$ cat config.mk
export PLATFORM = asap7
export DESIGN_NAME = pll_phase_sequencer
export DESIGN_NICKNAME = d
export VERILOG_FILES = /design/src/rtl/pll_seq_pkg.sv /design/src/rtl/pll_phase_sequencer_scanclk_gen.sv /design/src/rtl/pll_phase_sequencer.sv
export SDC_FILE = /design/constraint.sdc
export NUM_CORES = 1
export LEC_CHECK = 0
export ABC_CLOCK_PERIOD_IN_PS = 440
export BUFFER_PORTS_ARGS = -buffer_cell BUFx2_ASAP7_75t_R
export CORE_MARGIN = 1.2
export CORE_UTILIZATION = 31
export CORNER = BC
export CTS_BUF_LIST = BUFx4_ASAP7_75t_R BUFx8_ASAP7_75t_R
export DETAILED_ROUTE_END_ITERATION = 10
export HOLD_SLACK_MARGIN = 15.0
export PLACE_DENSITY = 0.58
export SYNTH_ARGS = -nofsm -noshare
export SYNTH_HDL_FRONTEND = slang
export SYNTH_SLANG_ARGS = --single-unit
$ cat constraint.sdc
# times in ps, capacitances in fF
create_clock -name clk -period 440 [get_ports clk]
set_input_delay 44 -clock clk [delete_from_list [all_inputs] [get_ports clk]]
set_output_delay 44 -clock clk [all_outputs]
set_load 0.5 [all_outputs]
$ cat src/rtl/pll_seq_pkg.sv
// Shared types and phase arithmetic for the PLL phase sequencer.
// Phase positions are 8 bits wide and are masked to the configured turn size.
package pll_seq_pkg;

   typedef enum logic [3:0] {
      ST_IDLE,
      ST_SWITCH,
      ST_SETTLE,
      ST_PLAN,
      ST_STEP_ARM,
      ST_STEP_HOLD,
      ST_WAIT_LO,
      ST_WAIT_HI,
      ST_DONE
   } seq_state_t;

   localparam logic [2:0] CNT_SEL_ALL = 3'b000;

   typedef struct packed {
      logic       up;
      logic [8:0] n;
   } step_plan_t;

   // Shortest way round the ring. An exact half turn goes up.
   function automatic step_plan_t plan_steps(input logic [7:0] cur, input logic [7:0] tgt,
                                             input int unsigned steps);
      logic [7:0] d;
      step_plan_t p;
      d    = (tgt - cur) & 8'(steps - 1);
      p.up = 1'b1;
      p.n  = {1'b0, d};
      if ({1'b0, d} > 9'(steps / 2)) begin
         p.up = 1'b0;
         p.n  = 9'(steps) - {1'b0, d};
      end
      return p;
   endfunction

   function automatic logic [7:0] phase_step(input logic [7:0] cur, input logic up,
                                             input int unsigned steps);
      return (up ? cur + 8'd1 : cur - 8'd1) & 8'(steps - 1);
   endfunction

endpackage

$ cat src/rtl/pll_phase_sequencer_scanclk_gen.sv
// Free-running scanclk divider; rise/fall strobes are high in the first clk cycle after each edge.
// Fixed latency, no backpressure: runs from reset onwards regardless of the sequencer state.
module scanclk_gen #(
   parameter int unsigned SCAN_DIV = 4
) (
   input  logic clk,
   input  logic rst_n,
   output logic o_scanclk,
   output logic o_rise,
   output logic o_fall
);

   localparam int unsigned DW = (SCAN_DIV > 1) ? $clog2(SCAN_DIV) : 1;

   logic [DW-1:0] r_div;
   logic          r_sclk;
   logic          r_rise;
   logic          r_fall;
   logic          w_tick;

   assign w_tick = (r_div == DW'(SCAN_DIV - 1));

   always_ff @(posedge clk or negedge rst_n) begin
      if (!rst_n) begin
         r_div  <= '0;
         r_sclk <= 1'b0;
         r_rise <= 1'b0;
         r_fall <= 1'b0;
      end else begin
         r_div  <= w_tick ? '0 : r_div + 1'b1;
         r_sclk <= w_tick ? ~r_sclk : r_sclk;
         r_rise <= w_tick & ~r_sclk;
         r_fall <= w_tick & r_sclk;
      end
   end

   assign o_scanclk = r_sclk;
   assign o_rise    = r_rise;
   assign o_fall    = r_fall;

endmodule

$ cat src/rtl/pll_phase_sequencer.sv
// ALTPLL reconfig sequencer: optional clkswitch + settle, then shortest-path phase steps.
// ~6*SCAN_DIV clk per step plus PLL phasedone time; requests while busy park in a 1-deep slot, last wins.
module pll_phase_sequencer
   import pll_seq_pkg::*;
#(
   parameter int unsigned SCAN_DIV       = 4,
   parameter int unsigned PHASE_STEPS    = 64,
   parameter logic [2:0]  CNT_SEL        = CNT_SEL_ALL,
   parameter int unsigned SWITCH_CYCLES  = 4,
   parameter int unsigned SETTLE_CYCLES  = 256,
   parameter int unsigned TIMEOUT_CYCLES = 1024
) (
   input  logic       clk,
   input  logic       rst_n,
   input  logic       updatepll,
   input  logic       pll_clk_src,
   input  logic [7:0] pll_clk_phase,
   input  logic       phasedone,
   output logic       scanclk,
   output logic [2:0] phasecounterselect,
   output logic       phaseupdown,
   output logic       phasestep,
   output logic       clkswitch,
   output logic       busy,
   output logic       done,
   output logic [7:0] cur_phase,
   output logic       cur_src,
   output logic       err_timeout
);

   seq_state_t r_state, w_state_nxt;
   logic [15:0] r_cnt;
   logic [1:0]  r_rcnt;
   logic [8:0]  r_nsteps;
   logic [7:0]  r_tgt, r_pend_phase, r_cur_phase;
   logic        r_tsrc, r_pend_vld, r_pend_src, r_cur_src;
   logic        r_phaseupdown, r_phasestep, r_clkswitch, r_busy, r_done, r_err;
   logic        r_pd_meta, r_pd_sync;
   logic        w_rise, w_fall, w_scanclk;
   logic        w_accept, w_step_ok, w_tmo, w_wait_tmo, w_req_src;
   logic [7:0]  w_req_phase;
   step_plan_t  w_plan;

   scanclk_gen #(.SCAN_DIV(SCAN_DIV)) u_scanclk (
      .clk       (clk),
      .rst_n     (rst_n),
      .o_scanclk (w_scanclk),
      .o_rise    (w_rise),
      .o_fall    (w_fall)
   );

   assign w_req_phase = updatepll ? pll_clk_phase : r_pend_phase;
   assign w_req_src   = updatepll ? pll_clk_src : r_pend_src;
   assign w_plan      = plan_steps(r_cur_phase, r_tgt, PHASE_STEPS);
   assign w_wait_tmo  = (r_cnt == 16'(TIMEOUT_CYCLES));

   always_ff @(posedge clk or negedge rst_n) begin
      if (!rst_n) r_state <= ST_IDLE;
      else        r_state <= w_state_nxt;
   end

   always_comb begin
      w_state_nxt = r_state;
      w_accept    = 1'b0;
      w_step_ok   = 1'b0;
      w_tmo       = 1'b0;
      case (r_state)
         ST_IDLE: begin
            if (updatepll || r_pend_vld) begin
               w_accept    = 1'b1;
               w_state_nxt = (w_req_src != r_cur_src) ? ST_SWITCH : ST_PLAN;
            end
         end
         ST_SWITCH:    if (r_cnt == 16'(SWITCH_CYCLES - 1)) w_state_nxt = ST_SETTLE;
         ST_SETTLE:    if (r_cnt == 16'(SETTLE_CYCLES - 1)) w_state_nxt = ST_PLAN;
         ST_PLAN:      w_state_nxt = (w_plan.n == 9'd0) ? ST_DONE : ST_STEP_ARM;
         ST_STEP_ARM:  if (w_fall) w_state_nxt = ST_STEP_HOLD;
         ST_STEP_HOLD: if (w_fall && r_rcnt == 2'd2) w_state_nxt = ST_WAIT_LO;
         ST_WAIT_LO: begin
            if (!r_pd_sync) w_state_nxt = ST_WAIT_HI;
            else if (w_wait_tmo) begin
               w_tmo       = 1'b1;
               w_state_nxt = ST_DONE;
            end
         end
         ST_WAIT_HI: begin
            if (r_pd_sync) begin
               w_step_ok   = 1'b1;
               w_state_nxt = (r_nsteps == 9'd1) ? ST_DONE : ST_STEP_ARM;
            end else if (w_wait_tmo) begin
               w_tmo       = 1'b1;
               w_state_nxt = ST_DONE;
            end
         end
         ST_DONE: w_state_nxt = ST_IDLE;
         default: w_state_nxt = ST_IDLE;
      endcase
   end

   // Pin outputs are registered from the next state so they are glitch-free.
   always_ff @(posedge clk or negedge rst_n) begin
      if (!rst_n) begin
         r_cnt         <= '0;
         r_rcnt        <= '0;
         r_nsteps      <= '0;
         r_tgt         <= '0;
         r_tsrc        <= 1'b0;
         r_pend_vld    <= 1'b0;
         r_pend_phase  <= '0;
         r_pend_src    <= 1'b0;
         r_cur_phase   <= '0;
         r_cur_src     <= 1'b0;
         r_phaseupdown <= 1'b1;
         r_phasestep   <= 1'b0;
         r_clkswitch   <= 1'b0;
         r_busy        <= 1'b0;
         r_done        <= 1'b0;
         r_err         <= 1'b0;
         r_pd_meta     <= 1'b1;
         r_pd_sync     <= 1'b1;
      end else begin
         r_pd_meta <= phasedone;
         r_pd_sync <= r_pd_meta;
         r_cnt     <= (w_state_nxt != r_state) ? '0 : r_cnt + 16'd1;

         if (w_accept) begin
            r_tgt      <= w_req_phase & 8'(PHASE_STEPS - 1);
            r_tsrc     <= w_req_src;
            r_pend_vld <= 1'b0;
         end else if (updatepll) begin
            r_pend_vld   <= 1'b1;
            r_pend_phase <= pll_clk_phase;
            r_pend_src   <= pll_clk_src;
         end

         if (r_state == ST_SWITCH && w_state_nxt == ST_SETTLE) r_cur_src <= r_tsrc;

         if (r_state == ST_PLAN && w_plan.n != 9'd0) begin
            r_phaseupdown <= w_plan.up;
            r_nsteps      <= w_plan.n;
         end

         if (r_state == ST_STEP_ARM) r_rcnt <= '0;
         else if (r_state == ST_STEP_HOLD && w_rise && r_rcnt != 2'd3) r_rcnt <= r_rcnt + 2'd1;

         if (w_step_ok) begin
            r_cur_phase <= phase_step(r_cur_phase, r_phaseupdown, PHASE_STEPS);
            r_nsteps    <= r_nsteps - 9'd1;
         end
         if (w_tmo) r_err <= 1'b1;

         r_phasestep <= (w_state_nxt == ST_STEP_HOLD);
         r_clkswitch <= (w_state_nxt == ST_SWITCH);
         r_busy      <= (w_state_nxt != ST_IDLE) && (w_state_nxt != ST_DONE);
         r_done      <= (w_state_nxt == ST_DONE);
      end
   end

   assign scanclk            = w_scanclk;
   assign phasecounterselect = CNT_SEL;
   assign phaseupdown        = r_phaseupdown;
   assign phasestep          = r_phasestep;
   assign clkswitch          = r_clkswitch;
   assign busy               = r_busy;
   assign done               = r_done;
   assign cur_phase          = r_cur_phase;
   assign cur_src            = r_cur_src;
   assign err_timeout        = r_err;

endmodule

==> results.md, run 1 <==
* Pwr Density at 18400 nW/µm²
* Clk sinks at 65
* Sw frac at between 40% and 50%
* Per-cell routed wire length at 1.75 µm
* Hold WS at 19.4 ps
* Layout area overhead at 13.9%
* Cell taking the most area after synthesis: DFFASRHQNx1
* Psw at 517 µW
* Clock power share at 12.0%
* First-pass GRT wire length at 1740 µm
* Global Route Usage Sum at 5.02%
* Synth Register Bits at 65
* H-tree depth at 3
* Clock period minus worst slack at about 370 ps
* Worst endpoint required time at between 400 and 500 ps
* RR Startpoint: cur_phase[2]
* IR drop worst, VDD at between 4 and 5 mV
* Max-cap violations at 0
* CTS max path bufs at 2
* Max Clk Rate at 2710 MHz
* Critical Path Start: cur_phase[2]
* Largest net degree at the start of global routing at 44
* Setup Crit Path Kind: flip-flop to flip-flop
* Synth area leaders: DFFASRHQNx1 42%, NAND2x1 5.4%, XNOR2x2 5.0%
* Post_cts resized at 0
* Outcome: complete, no violations
* Top-area cell type share of the netlist area at 42.4%
* Die Width at between 15 and 20 µm
* CTS Buf Count at 9
* DRT iter0 DRCs at 115
* Cell Int Power at 700 µW
* Die area at 259 µm²
* Max FO, Critical Path at 15
* Die span in y at 16.1 µm
* Pins Over Slew Limit at 0
* Via density at ~6.5
* Reg-to-reg slack, setup at 70 ps
* Worst-path clk slew at 16 ps
* TNS Setup at 0 ps
* CP Data Arrival Time at 402 ps
* Worst hold path class: primary input to flip-flop
* Power share of the combinational group at 57.1%
* Synth cell count leaders: 65 x DFFASRHQNx1, 43 x INVx1, 36 x NAND2x1, 26 x AND3x1, 19 x BUFx2
* Final net count at 504
* Clk_skew at 3.50 ps
* Post-Route WL at 1040 µm
* Post-synth cell types at 40
* Final period utilization at 84.0%
* Slowest cell on crit path: DFFASRHQNx1
* Max stage delay on crit path at 62 ps
* Cell count after synthesis at 396
* WHS Path Cells at 3
* Number of buffers inserted by hold repair at cts at 8
* Most common flop cell mapped by yosys: DFFASRHQNx1
* R2r worst-path depth at 11
* Vias in the first global route at 3613
* CTS tree: built
* Leak pwr at between 30 and 40 nW
* Launch point of the worst hold path: phasedone
* Postcts setup bufs at 0
* Drt first pass iters at 3
* Sequential fraction of the synthesis area at 42.4%
* # diodes at 0
* Hpwl dp at 763 µm
* Sequential Power Share at 30.9%
* Port bufs at 24
* Relative slew slack at 50.6%
* Slew @ Worst Pin at 158 ps
* CP Launch Type: flip-flop
* RR Endpoint: busy
* Most frequent cell after synthesis: DFFASRHQNx1
* Critical-path cell list: INVx1 > AOI221x1 > AO221x1 > INVx1 > FAx1 > XNOR2x2 > XNOR2x2 > AND3x1 > AO31x2 > NAND3x1 > OR3x1
* Hold Path End: r_pd_meta
* Layout fillers at 924
* Post-Syn Area at 58.1 µm²
* Syn Area/Cell at 0.147 µm²
* CORE AREA at between 150 and 200 µm²
* Critical Path End Type: flip-flop
* Yosys warns at 1
* GRT overflow at 0
* Layout cell share with drive strength beyond 1 at between 20% and 30%
* Gpl congestion at 0.532
* RSZ-0062 raised after global routing: no
* Top Ports at 32
* Setup violators final at 0
* Vias post-DR at 3870
* Post-synth ARST share at 100%
* Root Driver: BUFx4
* Final hold vios at 0
* Antenna-violating nets left at 0
* Initial Util at 31.6%
* DR DRC count at 0
* Rows at 50
* Clock Latency Late Sink at around 47 ps
==> worst max path at each step <==
stage,to,slack (ps),cells past startpoint
3_5_place_dp,busy,78,11
3_3_place_gp,busy,82,11
5_1_grt,busy,59,11
4_1_cts,busy,75,11
6_report,busy,70,11
2_1_floorplan,r_nsteps[2],99,11
==> layer usage <==
metal  vias up  track usage [%]  wire (µm)
M2        2232             11.4        415
M4          32             1.70         62
M6           0                0          0
M5           0             1.28         25
M7           -                0          0
M3         150             10.0        532
M1        1456                -          -
==> layout by cell type (no fill, tap or decap), drive strengths merged, types with 4 or more instances in the layout <==
cell and count:
NAND3 5, TIEHI 65, OR2 7, AO221 5, XNOR2 18, AND4 6, DFFASRHQN 65, NOR2 12
FA 4, BUF 43, OAI21 12, OR4 11, AND2 17, OA21 16, XOR2 11, INV 48
OA211 12, AO21 17, AND3 26, TIELO 5, OR3 19, NAND2 36, AOI21 10
==> power groups by stage <==
stage / sequential [mW] / combinational [mW] / clock, mW
floorplan: 0.343 / 0.663 / 0
global placement: 0.380 / 0.692 / 0
detailed placement: 0.381 / 0.696 / 0
CTS: 0.376 / 0.699 / 0.150
global route: 0.383 / 0.730 / 0.156
finish: 0.376 / 0.695 / 0.147
==> kinds of logic (layout without fill, tap and decap cells) <==
logic type,Yosys count,count (layout),synth area share (%)
XOR/XNOR,29,29,8.01
adder cells (fa/ha/maj),4,4,1.41
AO/OA/AOI/OAI,85,85,17.4
buffers and inverters,64,91,6.12
flip-flops,65,65,42.4
other,2,70,0.151
AND/OR/NAND/NOR,147,147,24.4
==> worst max-delay path: cells and delay by family, from the launching register on <==
| family | cells | cell delay, ps |
|---|---|---|
| flip-flops | 1 | 62 |
| adder cells (fa/ha/maj) | 1 | 25 |
| XOR/XNOR | 2 | 61 |
| AND/OR/NAND/NOR | 3 | 64 |
| AO/OA/AOI/OAI | 3 | 95 |
| buffers and inverters | 2 | 42 |
==> sequential cells by signal (all words and copies together), names as in the netlist, 2 cells and up <==
name             cells
r_state              3
r_pend_phase         6
r_rcnt               2
r_cnt               16
u_scanclk.r_div      2
cur_phase            6
r_tgt                6
r_nsteps             9
==> area by class of cell <==
type	count	area, µm²	share of cell area [%]
clock buffer	10	1.09	1.65
clock inverter	5	0.365	0.551
inverter	43	1.88	2.84
multi-input combinational	265	29.8	45.0
sequential	65	24.6	37.2
tap	100	2.92	4.41
tie	70	3.06	4.63
timing repair buffer	33	2.42	3.66
==> through the flow <==
| step | cell area, µm² | utilization [%] | setup WS, ps | power (mW) | instances |
|---|---|---|---|---|---|
| floorplan | 61.1 | - | 99.1 | 1.01 | 464 |
| global placement | 64.1 | 34.9 | 81.9 | 1.07 | 568 |
| detailed placement | 64.1 | 34.9 | 77.8 | 1.08 | 568 |
| CTS | 66.2 | 36.0 | 75.3 | 1.23 | 591 |
| global route | 66.2 | 36.0 | 58.8 | 1.27 | 591 |
| finish | 66.2 | 36.0 | 70.4 | 1.22 | 591 |
Power figures use the tool's default switching activity.
==> run 2, diff against run 1 <==
--- a/config.mk
+++ b/config.mk
@@ -5,7 +5,8 @@
 export SDC_FILE = /design/constraint.sdc
 export NUM_CORES = 1
 export LEC_CHECK = 0
-export ABC_CLOCK_PERIOD_IN_PS = 440
+export ABC_AREA = 1
+export ABC_CLOCK_PERIOD_IN_PS = 340
 export BUFFER_PORTS_ARGS = -buffer_cell BUFx2_ASAP7_75t_R
 export CORE_MARGIN = 1.2
 export CORE_UTILIZATION = 31
@@ -13,7 +14,7 @@
 export CTS_BUF_LIST = BUFx4_ASAP7_75t_R BUFx8_ASAP7_75t_R
 export DETAILED_ROUTE_END_ITERATION = 10
 export HOLD_SLACK_MARGIN = 15.0
-export PLACE_DENSITY = 0.58
+export PLACE_DENSITY = 0.59
 export SYNTH_ARGS = -nofsm -noshare
 export SYNTH_HDL_FRONTEND = slang
 export SYNTH_SLANG_ARGS = --single-unit
==> constraint.sdc (replaced) <==
# times in ps, capacitances in fF
create_clock -name clk -period 340 [get_ports clk]
set_input_delay 34 -clock clk [delete_from_list [all_inputs] [get_ports clk]]
set_output_delay 34 -clock clk [all_outputs]
set_load 0.5 [all_outputs]
==> run 2 against run 1 <==
Clock skew decreased by 0.85 ps. Cell count rose by 15%. Die area is 9.1% higher. Sequential share of layout area fell by 3.4 points. Area after synthesis is 11% higher. Critical endpoint is now r_nsteps[4]. Largest cell class unchanged.
==> results.md, run 2 <==
* DRT iter0 DRCs at between 100 and 150
* CP Data Arrival Time at 333 ps
* Critical Path End Type: flip-flop
* Reg with most FFs: r_cnt
* DRT M2 WL at 431 µm
* Root Driver: BUFx4
* Syn Area/Cell at between 0.1 and 0.15 µm²
* Cell count after synthesis at 476
* Leak pwr at around 36 nW
* Synth Register Bits at 65
* GRT overflow at 0
* Max Clk Rate at 3340 MHz
* Placed cells at 658
* Setup violators final at 0
* Die area at around 280 µm²
* Max FO, Critical Path at 9
* Post-Syn Area at 64.3 µm²
* Worst-path clk slew at 17 ps
* Biggest regs: r_cnt (16), r_nsteps (9)
* Top Metal Used: M5
* Vias post-DR at 3946
* Clk sinks at 65
* Outcome: complete, no violations
* Final net count at 591
* M4 routed WL at 42 µm
* Most frequent cell after synthesis: NOR2x1
* Slew @ Worst Pin at 170 ps
* Final hold vios at 0
* RR Startpoint: cur_phase[2]
* Critical-path cell list: NAND2x1 > NAND2x1 > OAI21x1 > FAx1 > INVx1 > NAND3x2 > AOI21x1 > OAI21x1 > NOR2x1 > AOI21x1
* Initial Util at between 30% and 40%
* Relative slew slack at 47.0%
* Clock Latency Late Sink at 46 ps
* Slowest cell on crit path: DFFASRHQNx1
* Dpl cell area at a little over 70 µm²
* PnR worst setup slack at approximately 40 ps
* WL M3 at 536 µm
* CP Launch Type: flip-flop
* Port bufs at 24
* Sequential fraction of the synthesis area at 38.3%
* Max stage delay on crit path at 68 ps
* CTS max path bufs at 2
* Final period utilization at 88.2%
* Hpwl dp at 807 µm
* Reg-to-reg slack, setup at 40 ps
* Finished Layout Cells at 682
* Per-cell routed wire length at 1.53 µm
* CTS Buf Count at 9
* R2r worst-path depth at 10
* Antenna-violating nets left at 0
* Clk_skew at 2.65 ps
* Largest net degree at the start of global routing at 47
* Most common flop cell mapped by yosys: DFFASRHQNx1
* CORE AREA at 201 µm²
* RR Endpoint: r_nsteps[4]
* Layout area overhead at 13.2%
* Die span in y at 16.8 µm
* Post-synth cell types at 40
* Gpl congestion at between 0.5 and 0.6
* Die Width at between 15 and 20 µm
* H-tree depth at 3
* TNS Setup at 0 ps
* Global Route Usage Sum at slightly below 5%
* Synth cell count leaders: 73 x NOR2x1, 65 x DFFASRHQNx1, 64 x INVx1, 58 x NAND2x1, 31 x AO21x1
* DR DRC count at 0
* CTS tree: built
* Drt first pass iters at 3
* Post_cts resized at 0
* First-pass GRT wire length at 1810 µm
* Rows at 52
* Worst hold path class: primary input to asynchronous set/reset pin
* Pins Over Slew Limit at 0
* Setup Crit Path Kind: flip-flop to flip-flop
* Max reg flops at 16
* Fin area at 72.8 µm²
* Clock period minus worst slack at 300 ps
* # diodes at 0
* IR drop worst, VDD at 6.11 mV
* Worst endpoint required time at 373 ps
* Pwr Density at 24400 nW/µm²
* Setup WS pre-CTS at 41.9 ps
* Post-synth ARST share at 100%
* Top-area cell type share of the netlist area at 38.3%
* Top Ports at 32
* RSZ-0062 raised after global routing: no
* Commonest non-fill, non-tap cells in the layout: 73 x NOR2x1, 65 x DFFASRHQNx1, 65 x TIEHIx1
* Via density at approximately 5.8
* Vias in the first global route at 3958
* Most common cell after layout, fill and taps aside: NOR2x1
* Layout cell share with drive strength beyond 1 at 23.4%
* Yosys warns at 1
* Max-cap violations at 0
* Post-Route WL at about 1000 µm
* Cell taking the most area after synthesis: DFFASRHQNx1
* Synth area leaders: DFFASRHQNx1 38%, NOR2x1 9.9%, NAND2x1 7.9%
* Power Total at 1.78 mW
run 2: routing by layer:
layer | global-route usage (%) | vias to the layer above
M1 | - | 1585
M5 | 1.88 | 0
M7 | 0 | -
M6 | 0 | 0
M4 | 1.28 | 33
M2 | 10.5 | 2236
M3 | 10.1 | 92
run 2: power breakdown:
part / internal, mW / switching [mW] / total, mW
Clock: 0.0994 / 0.102 / 0.202
Sequential: 0.352 / 0.109 / 0.461
Combinational: 0.451 / 0.664 / 1.11
Total: 0.902 / 0.875 / 1.78
run 2: worst max-delay path by stage:
stage | startpoint | end
5_1_grt | cur_phase[2] | r_nsteps[3]
4_1_cts | cur_phase[2] | r_nsteps[4]
3_3_place_gp | cur_phase[2] | r_nsteps[0]
3_5_place_dp | cur_phase[2] | r_nsteps[0]
2_1_floorplan | cur_phase[1] | r_nsteps[0]
6_report | cur_phase[2] | r_nsteps[4]
run 2: critical path: cells and delay by family (launching register included):
kind	cells	cell delay [ps]
DFF	1	68
adders and majority gates	1	33
buffers and inverters	1	25
AOI/OAI and AO/OA	4	77
and+or+nand+nor	4	78
run 2: cells by family after synthesis:
| family | synth area share [%] |
|---|---|
| buf+inv | 7.82 |
| fa+ha+maj | 1.27 |
| flops | 38.3 |
| compound gates | 13.0 |
| simple gates | 32.2 |
| other cells | 0.136 |
| xor+xnor | 7.26 |
run 2: layout make-up:
cell class	instances	area (µm²)
Clock buffer	12	1.37
Clock inverter	3	0.190
Fill cell	982	128
Inverter	72	3.31
Multi-Input combinational cell	320	34.5
Sequential cell	65	24.6
Tap cell	104	3.03
Tie cell	70	3.06
Timing Repair Buffer	36	2.67
run 2: through the flow:
stage	utilization, %	hold WS [ps]
floorplan	-	8.21
global placement	35.1	31.7
detailed placement	35.1	32.1
CTS	36.2	18.0
global route	36.2	15.2
finish	36.2	12.6
run 2: what timing repair did:
| item | in CTS | in global routing |
|---|---|---|
| endpoints found under the hold margin | 13 | 0 |
| hold buffers | 9 | 0 |
| setup buffers | 0 | 0 |
